--- config.mk ---
export PLATFORM = ihp-sg13g2
export DESIGN_NAME = bc_rx_ram_writer
export DESIGN_NICKNAME = d
export VERILOG_FILES = /design/src/rtl/bc_rx_ram_writer.sv
export SDC_FILE = /design/constraint.sdc
export NUM_CORES = 1
export LEC_CHECK = 0
export BUFFER_PORTS_ARGS = -buffer_cell sg13g2_buf_4
export CAP_MARGIN = 10
export CORE_MARGIN = 20
export CORE_UTILIZATION = 58
export CTS_BUF_LIST = sg13g2_buf_2 sg13g2_buf_4 sg13g2_buf_8
export CTS_CLUSTER_DIAMETER = 120
export DETAILED_ROUTE_END_ITERATION = 7
export HOLD_SLACK_MARGIN = 0.05
export PLACE_DENSITY = 0.9
export SYNTH_ARGS = -nofsm -noshare
export SYNTH_HDL_FRONTEND = slang
export SYNTH_SLANG_ARGS = --single-unit
--- constraint.sdc ---
create_clock -name CLK -period 2.05 [get_ports CLK]
set_input_delay 0.41 -clock CLK [delete_from_list [all_inputs] [get_ports CLK]]
set_output_delay 0.41 -clock CLK [all_outputs]
set_load 0.01 [all_outputs]
--- src/rtl/bc_rx_ram_writer.sv ---
// 1553 receive-word writer: packs decoded words into a circular message RAM.
// Each message is a header entry followed by its data entries; the header is
// written last so the consumer only ever sees complete messages through
// COMMIT_PTR.
module bc_rx_ram_writer #(
  parameter int MAX_WORDS = 33
) (
  input  logic        CLK,
  input  logic        RESET,
  input  logic        RX_VALID,
  input  logic [15:0] RX_WORD,
  input  logic        RX_SYNC,
  input  logic        RX_PERR,
  input  logic        RX_MERR,
  input  logic        RX_MSG_END,
  output logic        RX_READY,
  input  logic [9:0]  RD_PTR,
  output logic [9:0]  A_ADDR,
  output logic [39:0] A_DIN,
  output logic        A_WEN,
  output logic [3:0]  A_WBYTE_EN,
  output logic        A_REN,
  output logic [9:0]  COMMIT_PTR,
  output logic        MSG_DONE,
  output logic        OVERFLOW,
  output logic [7:0]  DROP_CNT
);

  typedef enum logic [2:0] {IDLE, DATA, HEADER, COMMIT, DROP} state_t;

  localparam logic [5:0] MAXW = 6'(MAX_WORDS);

  state_t      state, state_n;
  logic [9:0]  wr_ptr, wr_n, hdr_addr, hdr_n, commit_n;
  logic [7:0]  seq, seq_n, drop_n;
  logic [5:0]  cnt, cnt_n;
  logic        trunc, trunc_n, any_p, any_p_n, any_m, any_m_n;
  logic        ovf_n, done_n, wen_n, ready_n;
  logic [9:0]  addr_n;
  logic [39:0] din_n, data_ent;
  logic        acc, room1, room2;
  logic [7:0]  drop_inc;

  assign acc      = RX_VALID && RX_READY;
  assign data_ent = {2'b01, 18'd0, RX_SYNC, RX_MERR, RX_PERR, 1'b0, RX_WORD};
  // One slot stays empty so wr_ptr == RD_PTR always means "empty".
  assign room1    = (wr_ptr + 10'd1) != RD_PTR;
  assign room2    = room1 && ((wr_ptr + 10'd2) != RD_PTR);
  assign drop_inc = (DROP_CNT == 8'hFF) ? DROP_CNT : DROP_CNT + 8'd1;

  assign A_WBYTE_EN = A_WEN ? 4'hF : 4'h0;
  assign A_REN      = 1'b0;

  // Next-state, pointer bookkeeping and RAM write request.
  always_comb begin
    state_n  = state;
    wr_n     = wr_ptr;
    hdr_n    = hdr_addr;
    commit_n = COMMIT_PTR;
    seq_n    = seq;
    cnt_n    = cnt;
    trunc_n  = trunc;
    any_p_n  = any_p;
    any_m_n  = any_m;
    ovf_n    = OVERFLOW;
    drop_n   = DROP_CNT;
    done_n   = 1'b0;
    wen_n    = 1'b0;
    addr_n   = A_ADDR;
    din_n    = A_DIN;
    unique case (state)
      IDLE: if (acc) begin
        if (room2) begin
          hdr_n   = wr_ptr;
          wen_n   = 1'b1;
          addr_n  = wr_ptr + 10'd1;
          din_n   = data_ent;
          wr_n    = wr_ptr + 10'd2;
          cnt_n   = 6'd1;
          trunc_n = 1'b0;
          any_p_n = RX_PERR;
          any_m_n = RX_MERR;
          state_n = RX_MSG_END ? HEADER : DATA;
        end else begin
          ovf_n   = 1'b1;
          drop_n  = drop_inc;
          state_n = RX_MSG_END ? IDLE : DROP;
        end
      end
      DATA: if (acc) begin
        if (cnt >= MAXW) begin
          // Over-length words are flagged, never stored.
          trunc_n = 1'b1;
          any_p_n = any_p | RX_PERR;
          any_m_n = any_m | RX_MERR;
          if (RX_MSG_END) state_n = HEADER;
        end else if (room1) begin
          wen_n   = 1'b1;
          addr_n  = wr_ptr;
          din_n   = data_ent;
          wr_n    = wr_ptr + 10'd1;
          cnt_n   = cnt + 6'd1;
          any_p_n = any_p | RX_PERR;
          any_m_n = any_m | RX_MERR;
          if (RX_MSG_END) state_n = HEADER;
        end else begin
          // Rewind over the partial message; it was never committed.
          wr_n    = hdr_addr;
          ovf_n   = 1'b1;
          drop_n  = drop_inc;
          state_n = RX_MSG_END ? IDLE : DROP;
        end
      end
      HEADER: begin
        wen_n   = 1'b1;
        addr_n  = hdr_addr;
        din_n   = {2'b11, cnt, seq, 5'd0, trunc, any_m, any_p, 16'd0};
        state_n = COMMIT;
      end
      COMMIT: begin
        commit_n = wr_ptr;
        done_n   = 1'b1;
        seq_n    = seq + 8'd1;
        state_n  = IDLE;
      end
      DROP: if (acc && RX_MSG_END) state_n = IDLE;
      default: state_n = IDLE;
    endcase
    ready_n = (state_n != HEADER) && (state_n != COMMIT);
  end

  // State and output registers; reset drops any message in progress.
  always_ff @(posedge CLK) begin
    if (RESET) begin
      state      <= IDLE;
      wr_ptr     <= '0;
      hdr_addr   <= '0;
      COMMIT_PTR <= '0;
      seq        <= '0;
      cnt        <= '0;
      trunc      <= 1'b0;
      any_p      <= 1'b0;
      any_m      <= 1'b0;
      OVERFLOW   <= 1'b0;
      DROP_CNT   <= '0;
      MSG_DONE   <= 1'b0;
      A_WEN      <= 1'b0;
      A_ADDR     <= '0;
      A_DIN      <= '0;
      RX_READY   <= 1'b0;
    end else begin
      state      <= state_n;
      wr_ptr     <= wr_n;
      hdr_addr   <= hdr_n;
      COMMIT_PTR <= commit_n;
      seq        <= seq_n;
      cnt        <= cnt_n;
      trunc      <= trunc_n;
      any_p      <= any_p_n;
      any_m      <= any_m_n;
      OVERFLOW   <= ovf_n;
      DROP_CNT   <= drop_n;
      MSG_DONE   <= done_n;
      A_WEN      <= wen_n;
      A_ADDR     <= addr_n;
      A_DIN      <= din_n;
      RX_READY   <= ready_n;
    end
  end

endmodule

==> summary.txt, run 1 <==
Floorplan
  • # rows: 35
  • IO Count: 110
  • Initial Util: 60.9%
  • DIE AREA: 0.0319 sq mm
  • TAP cells: 0
  • Horiz. Die Dim: 179 um
  • Die height: 179 um
  • Core Region: 0.0183 sq mm

Route
  • First-pass iteration count of the detailed router: 4
  • Vias: 5,820
  • Wire per inst: 25.2 um
  • Avg Vias per Cell: 5.95
  • Initial drt markers: 502
  • DRT Wirelength: 24.6 mm
  • Metal2 Wirelength: 13.1 mm
  • Wire length on Metal3: 10.1 mm
  • Drc violations: 0
  • DRT antenna net count: 0
  • WL Metal4: 1.45 mm

Yosys
  • Top_reg_cell synth: dfrbpq_1
  • Register area share after synthesis: 47.5%
  • Mapped cell area: 0.0111 sq mm
  • #FFs+latches synth: 108
  • Netlist cell types: 34
  • Average cell area after synthesis: 15.7 sq um
  • Synth warnings: 1
  • Cells after Synth: 709

Global routing
  • Largest net degree at the start of global routing: 17
  • Global Route Usage Sum: 10.4%
  • First-pass GRT wire length: 38.2 mm
  • Vias in the first global route: 5,682
  • Antenna violations before repair: 0
  • Gr ovfl total: 0

Setup path
  • CP Capture Type: flop
  • Crit path kind: reg2reg
  • Stages on the worst setup path: 13
  • WP data required: 2.25 ns
  • WP data arrival: 2.17 ns
  • Most used cell, CP: buf_2
  • CP max stage delay: 0.25 ns
  • Reg2reg start: wr_ptr[2]
  • CP bufs+invs: 4
  • Worst setup SP type: flop
  • FF-to-FF End: A_ADDR[1]
  • Delay-heaviest family, CP: simple AND/OR/NAND/NOR gates
  • Capture point of the worst path: A_ADDR[1]
  • Crit. Startpoint: wr_ptr[2]
  • Critical path cell sequence: buf_1 -> and4_2 -> nand3b_1 -> nand4_1 -> o21ai_1 -> a21o_1 -> a221oi_1 -> buf_8 -> nor2_2 -> buf_2 -> buf_2 -> or2_1 -> a21oi_1
  • Reg-to-reg setup timing slack: 0.09 ns
  • R2R cell count: 13
  • CP max FO: 8
  • Slowest-stage cell, CP: and4_2

Timing
  • Rel. slew slack: 87.5%
  • Final hold vios: 0
  • Clock Skews: 0.00962 ns
  • Max-fanout violation count: 1
  • Setup violators final: 0
  • Period utilisation layout: 95.7%
  • Setup TNS: 0 ns
  • Worst Tran Pin Value: 0.313 ns
  • Final slew viol count: 0
  • Fmax: 510 MHz
  • Final min period: 1.96 ns
  • Final hold slack: 0.224 ns

CTS
  • CTS Buf Count: 17
  • Root Driver: buf_4
  • H-tree Lvls: 4
  • CTS tree: built
  • CTS Sinks: 108
  • Worst-skew pair later-pin latency: 0.34 ns
  • Clock Pin Slew Worst Setup and Hold Paths: 0.04 ns
  • Clock Path Buffers: 2

Hold path
  • Worst min-delay path class: in2reg
  • WHS Path Cells: 2

Layout
  • Layout cell share with drive strength beyond 1: 16.0%
  • Post-Layout Cell Count: 978
  • Area Growth Syn to Fin: 26.5%
  • Nets@finish: 1,009
  • Finished Cell Area: 0.0141 sq mm
  • Antenna Cells: 0

Place
  • GP Congestion: 0.508
  • Placed Cells: 951
  • IO buf count: 104
  • Post-DP HPWL: 19.4 mm
  • Dpl cell area: 0.0136 sq mm

Power and ir drop
  • Pwr Density: 320 mW/mm^2
  • Overall power: 4.51 mW
  • Leak Pwr: 364 nW
  • Maximum vdd drop: 9.04 mV

Status
  • Status: finished with violations
  • Failing checks: fanout limit

Flow run
  • Max Cap Violations: 0
==> repair_timing <==
action,in CTS,in global routing
setup buffers,2,4
pin swaps,2,5
endpoints found under the setup margin,22,57
resized for setup,4,12
hold buffers,0,0
==> worst min path at each step <==
stage | startpoint | endpoint | slack, ns
global placement | any_m | any_m | 0.27
global route | RESET | A_DIN[36] | 0.19
finish | RESET | A_DIN[16] | 0.22
detailed placement | any_m | any_m | 0.28
CTS | RESET | A_DIN[36] | 0.21
floorplan | any_p | any_p | 0.26
==> final cells by class <==
cell class              count  area [sq um]
repair buffers            206          2410
flip-flops and latches    108          5300
clock buffers              17           392
multi-input cells         517          5080
inverters                  13          70.8
fillers                   734          4190
tie cells                 113           820
clock inverters             4          21.8
==> flip-flops by register name, summed over array words and instances (netlist names), 3 cells and up <==
| name | cells |
|---|---|
| cnt | 6 |
| hdr_addr | 10 |
| COMMIT_PTR | 10 |
| A_ADDR | 10 |
| state | 3 |
| DROP_CNT | 8 |
| seq | 8 |
| wr_ptr | 10 |
| A_DIN | 36 |
==> power by group <==
group | switching [mW] | internal, mW
Sequential | 0.0237 | 2.91
Combinational | 0.248 | 0.207
Clock | 0.521 | 0.596
==> cell families (layout without fill, tap and decap cells) <==
group	count (synthesis)	after routing	share of synthesized area, %
mux	28	28	4.56
other cells	2	113	0.130
simple gates	303	303	23.2
compound gates	160	160	14.2
xor+xnor	26	26	3.39
flops	108	108	47.5
buf+inv	82	240	7.00
==> layer usage <==
layer,vias to the layer above,track usage [%],share of wire (%)
Metal5,-,0,0.11
Metal2,2600,27.4,53
Metal4,4,0.315,5.9
Metal3,287,15.2,41
Metal1,2929,-,-
==> synthesized netlist by cell type (all sizes together), types with 7 or more instances <==
| master | instances | area [sq um] |
|---|---|---|
| and2 | 26 | 236 |
| a21o | 9 | 114 |
| inv | 13 | 70.8 |
| nand4 | 11 | 120 |
| buf | 69 | 709 |
| nor3 | 23 | 209 |
| xnor2 | 14 | 203 |
| nor2b | 18 | 163 |
| o21ai | 51 | 463 |
| nor2 | 56 | 414 |
| a21oi | 78 | 713 |
| a221oi | 14 | 203 |
| nand2 | 92 | 668 |
| nand3 | 33 | 299 |
| mux2 | 28 | 508 |
| and3 | 7 | 88.9 |
| dfrbpq | 108 | 5290 |
| or2 | 15 | 136 |
| nand2b | 9 | 81.6 |
| xor2 | 12 | 174 |
| a22oi | 8 | 86.8 |
==> per-stage QoR <==
stage               setup WS (ns)  util (%)
floorplan                   0.227         -
global route              -0.0319      77.1
finish                     0.0884      77.1
global placement          -0.0275      74.3
detailed placement        -0.0550      74.3
CTS                        0.0326      76.7
==> placed cells by master (no fill, tap or decap), types with 5 or more instances in the layout <==
cell and n:
o21ai_1 51, buf_8 24, nor2b_1 18, a221oi_1 14, dfrbpq_1 104, or2_1 15, tielo 5, nand4_1 11
xnor2_1 14, nor3_1 23, inv_1 17, nand3_1 33, nor2_1 52, xor2_1 12, and2_1 26, buf_1 80
buf_4 106, mux2_1 28, nand2_1 90, a21o_1 9, nand2b_1 9, a21oi_1 77, and3_1 7, tiehi 108
a22oi_1 8, buf_2 13
(Power assumes the default switching activity.)
==> run 2, diff against run 1 <==
- BUFFER_PORTS_ARGS: -buffer_cell sg13g2_buf_4 -> -buffer_cell sg13g2_buf_2
==> run 2 against run 1 <==
  * Design area is 4.1% lower
  * Count of clock-buffer cells in the layout stayed put
  * Utilization is 3.2 points lower
  * Wire length is 6.4% lower
  * The flow still finishes with violations (fanout limit)
  * Power is 1.2% lower
  * Critical path depth stayed put
  * Via count is 2.6% lower
  * Critical path type unchanged
==> summary.txt, run 2 (synthesis gave the netlist of run 1 again) <==
Status
  • Status: finished with violations
  • Failing checks: fanout limit

Timing
  • Period utilisation layout: 94.2% (-1.4 points)
  • Final hold vios: 0 (unchanged)
  • Max-fanout violation count: 1 (unchanged)
  • Worst Tran Pin Value: 0.303 ns (-0.0108 ns)
  • Final slew viol count: 0 (unchanged)
  • Setup violators final: 0 (unchanged)
  • RSZ-0062 raised after global routing: false
  • Final min period: 1.93 ns (-0.0296 ns)
  • Clock Skews: 0.00466 ns (-0.00497 ns)
  • Fmax: 518 MHz (+1.5%)
  • Rel. slew slack: 87.9% (+0.43 points)
  • Setup TNS: 0 ns (unchanged)

Route
  • Drc violations: 0 (unchanged)
  • Wire per inst: 23.6 um (-6.0%)
  • First-pass iteration count of the detailed router: 4 (unchanged)
  • Avg Vias per Cell: 5.82 (-2.2%)
  • Vias: 5,666 (-2.6%)
  • Initial drt markers: 444 (-12%)
  • DRT Wirelength: 23.0 mm (-6.4%)
  • DRT antenna net count: 0 (unchanged)

Place
  • IO buf count: 104 (unchanged)
  • Post-DP HPWL: 18.2 mm (-6.3%)
  • GP Congestion: 0.509 (+0.30%)

Setup path
  • CP max stage delay: 0.23 ns (-0.02 ns)
  • Delay-heaviest family, CP: simple AND/OR/NAND/NOR gates
  • Slowest-stage cell, CP: dfrbpq_2
  • CP bufs+invs: 5 (+1)
  • WP data arrival: 2.16 ns (about the same)
  • Crit path kind: reg2reg
  • Critical path cell sequence: buf_4 -> and4_2 -> nand4_1 -> o21ai_1 -> nor4_2 -> buf_1 -> and2_1 -> a221oi_1 -> buf_8 -> buf_8 -> buf_4 -> mux2_1 -> and2_1
  • CP Capture Type: flop
  • Worst setup SP type: flop
  • CP max FO: 8 (unchanged)
  • WP data required: 2.28 ns (+0.03 ns)

Layout
  • Fin util: 73.9% (-3.2 points)
  • Biggest register: A_DIN
  • Antenna Cells: 0 (unchanged)
  • Most frequent cells in the layout: buf_2 (113), tiehi (108), dfrbpq_1 (103)
  • Nets@finish: 1,005 (-0.40%)
  • Commonest non-fill, non-tap cell in the layout: buf_2
  • Layout cell share with drive strength beyond 1: 16.0% (+0.066 points)
  • Area Growth Syn to Fin: 21.4%
  • Max reg flops: 36 (unchanged)

Floorplan
  • # rows: 35 (unchanged)
  • Initial Util: 60.9% (unchanged)
  • Horiz. Die Dim: 179 um (unchanged)
  • IO Count: 110 (unchanged)
  • TAP cells: 0 (unchanged)
  • DIE AREA: 0.0319 sq mm (unchanged)
  • Core Region: 0.0183 sq mm (unchanged)
  • Die height: 179 um (unchanged)

CTS
  • CTS Buf Count: 17 (unchanged)
  • Clock Pin Slew Worst Setup and Hold Paths: 0.04 ns (about the same)
  • CTS Sinks: 108 (unchanged)
  • Clock Path Buffers: 2 (unchanged)
  • Worst-skew pair later-pin latency: 0.34 ns (about the same)
  • CTS tree: built
  • Root Driver: buf_4
  • H-tree Lvls: 4 (unchanged)

Global routing
  • Antenna violations before repair: 0 (unchanged)
  • First-pass GRT wire length: 35.9 mm (-6.1%)
  • Global Route Usage Sum: 9.62% (-0.74 points)
  • Gr ovfl total: 0 (unchanged)
  • Vias in the first global route: 5,679 (-0.053%)
  • Largest net degree at the start of global routing: 17 (unchanged)

Power and ir drop
  • Logic pwr share: 9.3% (-0.8 points)
  • Switching share of power: 17.3% (-0.26 points)
  • Maximum vdd drop: 3.88 mV (-57%)
  • Int Power: 3.68 mW (-0.88%)
  • Sequential power share: 65.9% (+0.8 points)
  • Clock power frac: 24.7% (about the same)
  • Leak Pwr: 368 nW (+1.0%)
  • Switch Pwr: 0.772 mW (-2.6%)
  • Pwr Density: 330 mW/mm^2 (+3.0%)

Flow run
  • Max Cap Violations: 0 (unchanged)

Hold path
  • Worst min-delay path class: in2reg
run 2: changes by cell type in the layout (fill, tap and decap cells not counted), sizes merged:
cell | previous run | this run
buf | 223 | 219
run 2: path summary, 6_finish.rpt:
path	from	endpoint	slack (ns)	cells after the start
worst max register to register	wr_ptr[1]	A_DIN[3]	0.12	13
worst min register to register	A_DIN[38]	A_DIN[38]	0.30	2
worst max-delay path	wr_ptr[1]	A_DIN[3]	0.12	13
worst min-delay path	RESET	A_DIN[17]	0.26	2
run 2: routing by layer:
| metal | part of all wire [%] | vias to the layer above | track usage (%) | routed length, um |
|---|---|---|---|---|
| Metal4 | 4.0 | 6 | 0.100 | 930 |
| Metal1 | - | 2910 | - | - |
| Metal5 | 0.17 | - | 0 | 39 |
| Metal2 | 53 | 2554 | 24.6 | 12200 |
| Metal3 | 43 | 196 | 14.9 | 9810 |
run 2: through the flow:
stage / total power [mW] / std cells / hold slack [ns] / cell area, sq um / setup slack [ns]
floorplan: 3.23 / 820 / 0.262 / 11900 / 0.227
global placement: 3.36 / 946 / 0.281 / 13000 / 0.00129
detailed placement: 3.37 / 946 / 0.280 / 13000 / -0.0223
CTS: 4.46 / 967 / 0.247 / 13400 / 0.0178
global route: 4.59 / 974 / 0.232 / 13500 / 0.0243
finish: 4.46 / 974 / 0.255 / 13500 / 0.118
run 2: power by group through the flow:
| stage | clock, mW | combinational, mW | sequential, mW |
|---|---|---|---|
| detailed placement | 0 | 0.398 | 2.97 |
| CTS | 1.12 | 0.401 | 2.94 |
| finish | 1.10 | 0.416 | 2.94 |
| floorplan | 0 | 0.263 | 2.97 |
| global placement | 0 | 0.389 | 2.97 |
| global route | 1.20 | 0.455 | 2.94 |
run 2: layout make-up:
cell class,instances,area (sq um)
Fill cell,861,4770
Tie cell,113,820
Clock inverter,4,21.8
Clock buffer,17,392
Multi-Input combinational cell,517,5070
Sequential cell,108,5300
Inverter,13,72.6
Timing Repair Buffer,202,1840
run 2: repair_timing:
item / CTS / global route
setup endpoints to repair: 0 / 74
gates resized for setup: 0 / 16
setup buffers: 0 / 7
hold buffers: 0 / 0
run 2: worst register-to-register path, stage delays in order (launching register included):
cell and delay (ns):
dfrbpq_2 0.23, buf_4 0.13, and4_2 0.23, nand4_1 0.13, o21ai_1 0.08, nor4_2 0.07
buf_1 0.09, and2_1 0.09, a221oi_1 0.19, buf_8 0.15, buf_8 0.09, buf_4 0.11
mux2_1 0.16, and2_1 0.07
==> run 3, diff against run 2 <==
- CORE_UTILIZATION: 58 -> 63
- PLACE_DENSITY: 0.9 -> 0.95
- clock period: 2.05 -> 2.25 ns (I/O delays scaled with it)
==> run 3 against run 2 <==
  * The run still ends with fanout limit unresolved
  * Final cell count decreased by 1.7%
  * Count of clock-buffer cells in the layout unchanged
  * Sequential share of layout area increased by 0.89 points
  * Register-to-register slack about the same
  * Clock skew about the same
  * Largest power group unchanged
  * Largest cell class unchanged
  * Fmax decreased by 9.5%
==> summary.txt, run 3 (synthesis gave the netlist of run 1 again) <==
Hold path
  • Worst min-delay path class: reg2reg
  • WHS Path Cells: 2 (unchanged)

Setup path
  • WP data required: 2.48 ns (+0.20 ns)
  • Slowest-stage cell, CP: and4_1
  • CP max stage delay: 0.29 ns (+0.06 ns)
  • R2R cell count: 10 (-3)
  • Crit path kind: reg2reg
  • Stages on the worst setup path: 10 (-3)
  • Critical path cell sequence: and4_1 -> nand2_1 -> xor2_1 -> a22oi_1 -> and2_1 -> a221oi_1 -> buf_2 -> buf_1 -> mux2_1 -> and2_1
  • Reg-to-reg setup timing slack: 0.12 ns (about the same)
  • Delay-heaviest family, CP: simple AND/OR/NAND/NOR gates
  • CP bufs+invs: 2 (-3)
  • Reg2reg start: wr_ptr[4]
  • Most used cell, CP: and2_1
  • Crit. Startpoint: wr_ptr[4]
  • Worst setup SP type: flop
  • CP max FO: 8 (unchanged)
  • Capture point of the worst path: A_DIN[1]
  • CP Capture Type: flop
  • WP data arrival: 2.36 ns (+0.20 ns)
  • FF-to-FF End: A_DIN[1]

Timing
  • Final hold slack: 0.293 ns (+0.0381 ns)
  • Final slew viol count: 0 (unchanged)
  • Setup violators final: 0 (unchanged)
  • Fmax: 468 MHz (-9.5%)
  • Rel. slew slack: 86.5% (-1.4 points)
  • Final hold vios: 0 (unchanged)
  • Clock Skews: 0.00433 ns (-0.000331 ns)
  • RSZ-0062 raised after global routing: false
  • Worst Tran Pin Value: 0.339 ns (+0.0361 ns)
  • Period utilisation layout: 94.9% (+0.64 points)
  • Setup WS post-layout: 0.115 ns (-0.00293 ns)
  • Final min period: 2.13 ns (+0.203 ns)
  • Max-fanout violation count: 1 (unchanged)

Global routing
  • Gr busiest metal: Metal2
  • Routing usage on Metal2: 29.4% (+4.8 points)
  • Gr ovfl total: 0 (unchanged)
  • Vias in the first global route: 5,514 (-2.9%)
  • Global Route Usage Sum: 10.8% (+1.2 points)
  • Metal3 usage: 15.1% (+0.13 points)
  • Largest net degree at the start of global routing: 17 (unchanged)
  • Antenna violations before repair: 0 (unchanged)
  • GRT Metal4 Usage: 0.389% (+0.29 points)
  • First-pass GRT wire length: 37.5 mm (+4.6%)

Route
  • WL Metal4: 1.69 mm (+82%)
  • Wire length on Metal3: 9.65 mm (-1.6%)
  • First-pass iteration count of the detailed router: 5 (+1)
  • Vias: 5,813 (+2.6%)
  • DRT Wirelength: 24.3 mm (+5.7%)
  • DRT antenna net count: 0 (unchanged)
  • Initial drt markers: 586 (+32%)
  • Wire per inst: 25.4 um (+7.6%)
  • Drc violations: 0 (unchanged)
  • Avg Vias per Cell: 6.07 (+4.4%)
  • Metal2 Wirelength: 12.9 mm (+5.4%)

Floorplan
  • Core Region: 0.0170 sq mm (-6.9%)
  • DIE AREA: 0.0299 sq mm (-6.2%)
  • Horiz. Die Dim: 173 um (-3.1%)
  • Die height: 173 um (-3.1%)
  • Initial Util: 65.4% (+4.5 points)
  • IO Count: 110 (unchanged)
  • # rows: 34 (-2.9%)
  • TAP cells: 0 (unchanged)

Power and ir drop
  • Switching share of power: 17.8% (+0.43 points)
  • Switch Pwr: 0.720 mW (-6.8%)
  • Leak Pwr: 312 nW (-15%)
  • Logic pwr share: 8.8% (-0.5 points)
  • Overall power: 4.05 mW (-9.1%)
  • Sequential power share: 66.1% (+0.2 points)
  • Maximum vdd drop: 4.09 mV (+5.3%)
  • Int Power: 3.33 mW (-9.6%)
  • Clock power frac: 25.1% (+0.4 points)
  • Pwr Density: 307 mW/mm^2 (-6.9%)

Layout
  • Max reg flops: 36 (unchanged)
  • Nets@finish: 988 (-1.7%)
  • Area Growth Syn to Fin: 18.5%
  • Fill cell count: 723 (-16%)
  • Layout cell share with drive strength beyond 1: 13.8% (-2.2 points)
  • Most frequent cells in the layout: buf_2 (111), dfrbpq_1 (108), tiehi (108)
  • Biggest register: A_DIN
  • Antenna Cells: 0 (unchanged)
  • Commonest non-fill, non-tap cell in the layout: buf_2

CTS
  • CTS Sinks: 108 (unchanged)
  • CTS Buf Count: 17 (unchanged)
  • Clock Pin Slew Worst Setup and Hold Paths: 0.04 ns (about the same)
  • Root Driver: buf_4
  • Worst-skew pair later-pin latency: 0.34 ns (about the same)
  • H-tree Lvls: 4 (unchanged)
  • CTS tree: built
  • Cts hold-fix bufs: 0 (unchanged)
  • Clock Path Buffers: 2 (unchanged)

Status
  • Failing checks: fanout limit
  • Status: finished with violations

Place
  • Post-place setup slack: -0.0100 ns (+0.0122 ns)
  • IO buf count: 104 (unchanged)
  • Post-DP HPWL: 18.6 mm (+2.3%)
  • GP Congestion: 0.545 (+7.0%)

Flow run
  • Max Cap Violations: 0 (unchanged)
==> run 3: layout make-up <==
type / count / area [sq um] / area share, %
multi-input combinational: 517 / 5060 / 38.3
inverter: 13 / 70.8 / 0.536
clock buffer: 17 / 392 / 2.97
sequential: 108 / 5290 / 40.1
clock inverter: 4 / 21.8 / 0.165
timing repair buffer: 185 / 1540 / 11.7
tie: 113 / 820 / 6.21
==> run 3: stage by stage <==
step | instances | cell area (sq um) | setup TNS (ns) | util (%)
floorplan | 820 | 11900 | 0 | -
global placement | 936 | 12800 | 0 | 75.0
detailed placement | 936 | 12800 | -0.0100 | 75.0
CTS | 957 | 13200 | 0 | 77.5
global route | 957 | 13200 | 0 | 77.5
finish | 957 | 13200 | 0 | 77.5
==> run 3: layer usage <==
| layer | part of all wire [%] | vias to the layer above |
|---|---|---|
| Metal3 | 40 | 319 |
| Metal5 | 0.39 | - |
| Metal2 | 53 | 2599 |
| Metal1 | - | 2883 |
| Metal4 | 6.9 | 12 |
==> run 3: tightest hold or removal path, cell delays in order, from the launching register on <==
cell and delay [ns]:
dfrbpq_1 0.18, nand2_1 0.03, a21oi_1 0.05
==> run 3: power by group through the flow <==
stage	registers [mW]	logic (mW)	clock network, mW
3_5_place_dp	2.71	0.340	0
4_1_cts	2.68	0.346	1.02
3_3_place_gp	2.70	0.329	0
6_report	2.68	0.358	1.01
5_1_grt	2.68	0.390	1.09
2_1_floorplan	2.70	0.239	0
==> run 3: how the worst min path moves through the flow <==
stage | from | to | slack, ns
4_1_cts | RX_MERR | any_m | 0.29
3_3_place_gp | any_m | any_m | 0.28
3_5_place_dp | any_m | any_m | 0.29
5_1_grt | RX_MERR | any_m | 0.28
6_report | A_ADDR[3] | A_ADDR[3] | 0.29
2_1_floorplan | any_p | any_p | 0.26
==> run 3: timing repair <==
item,4_1_cts,5_1_grt
setup endpoints to repair,0,22
setup buffers,0,0
resized for setup,0,3
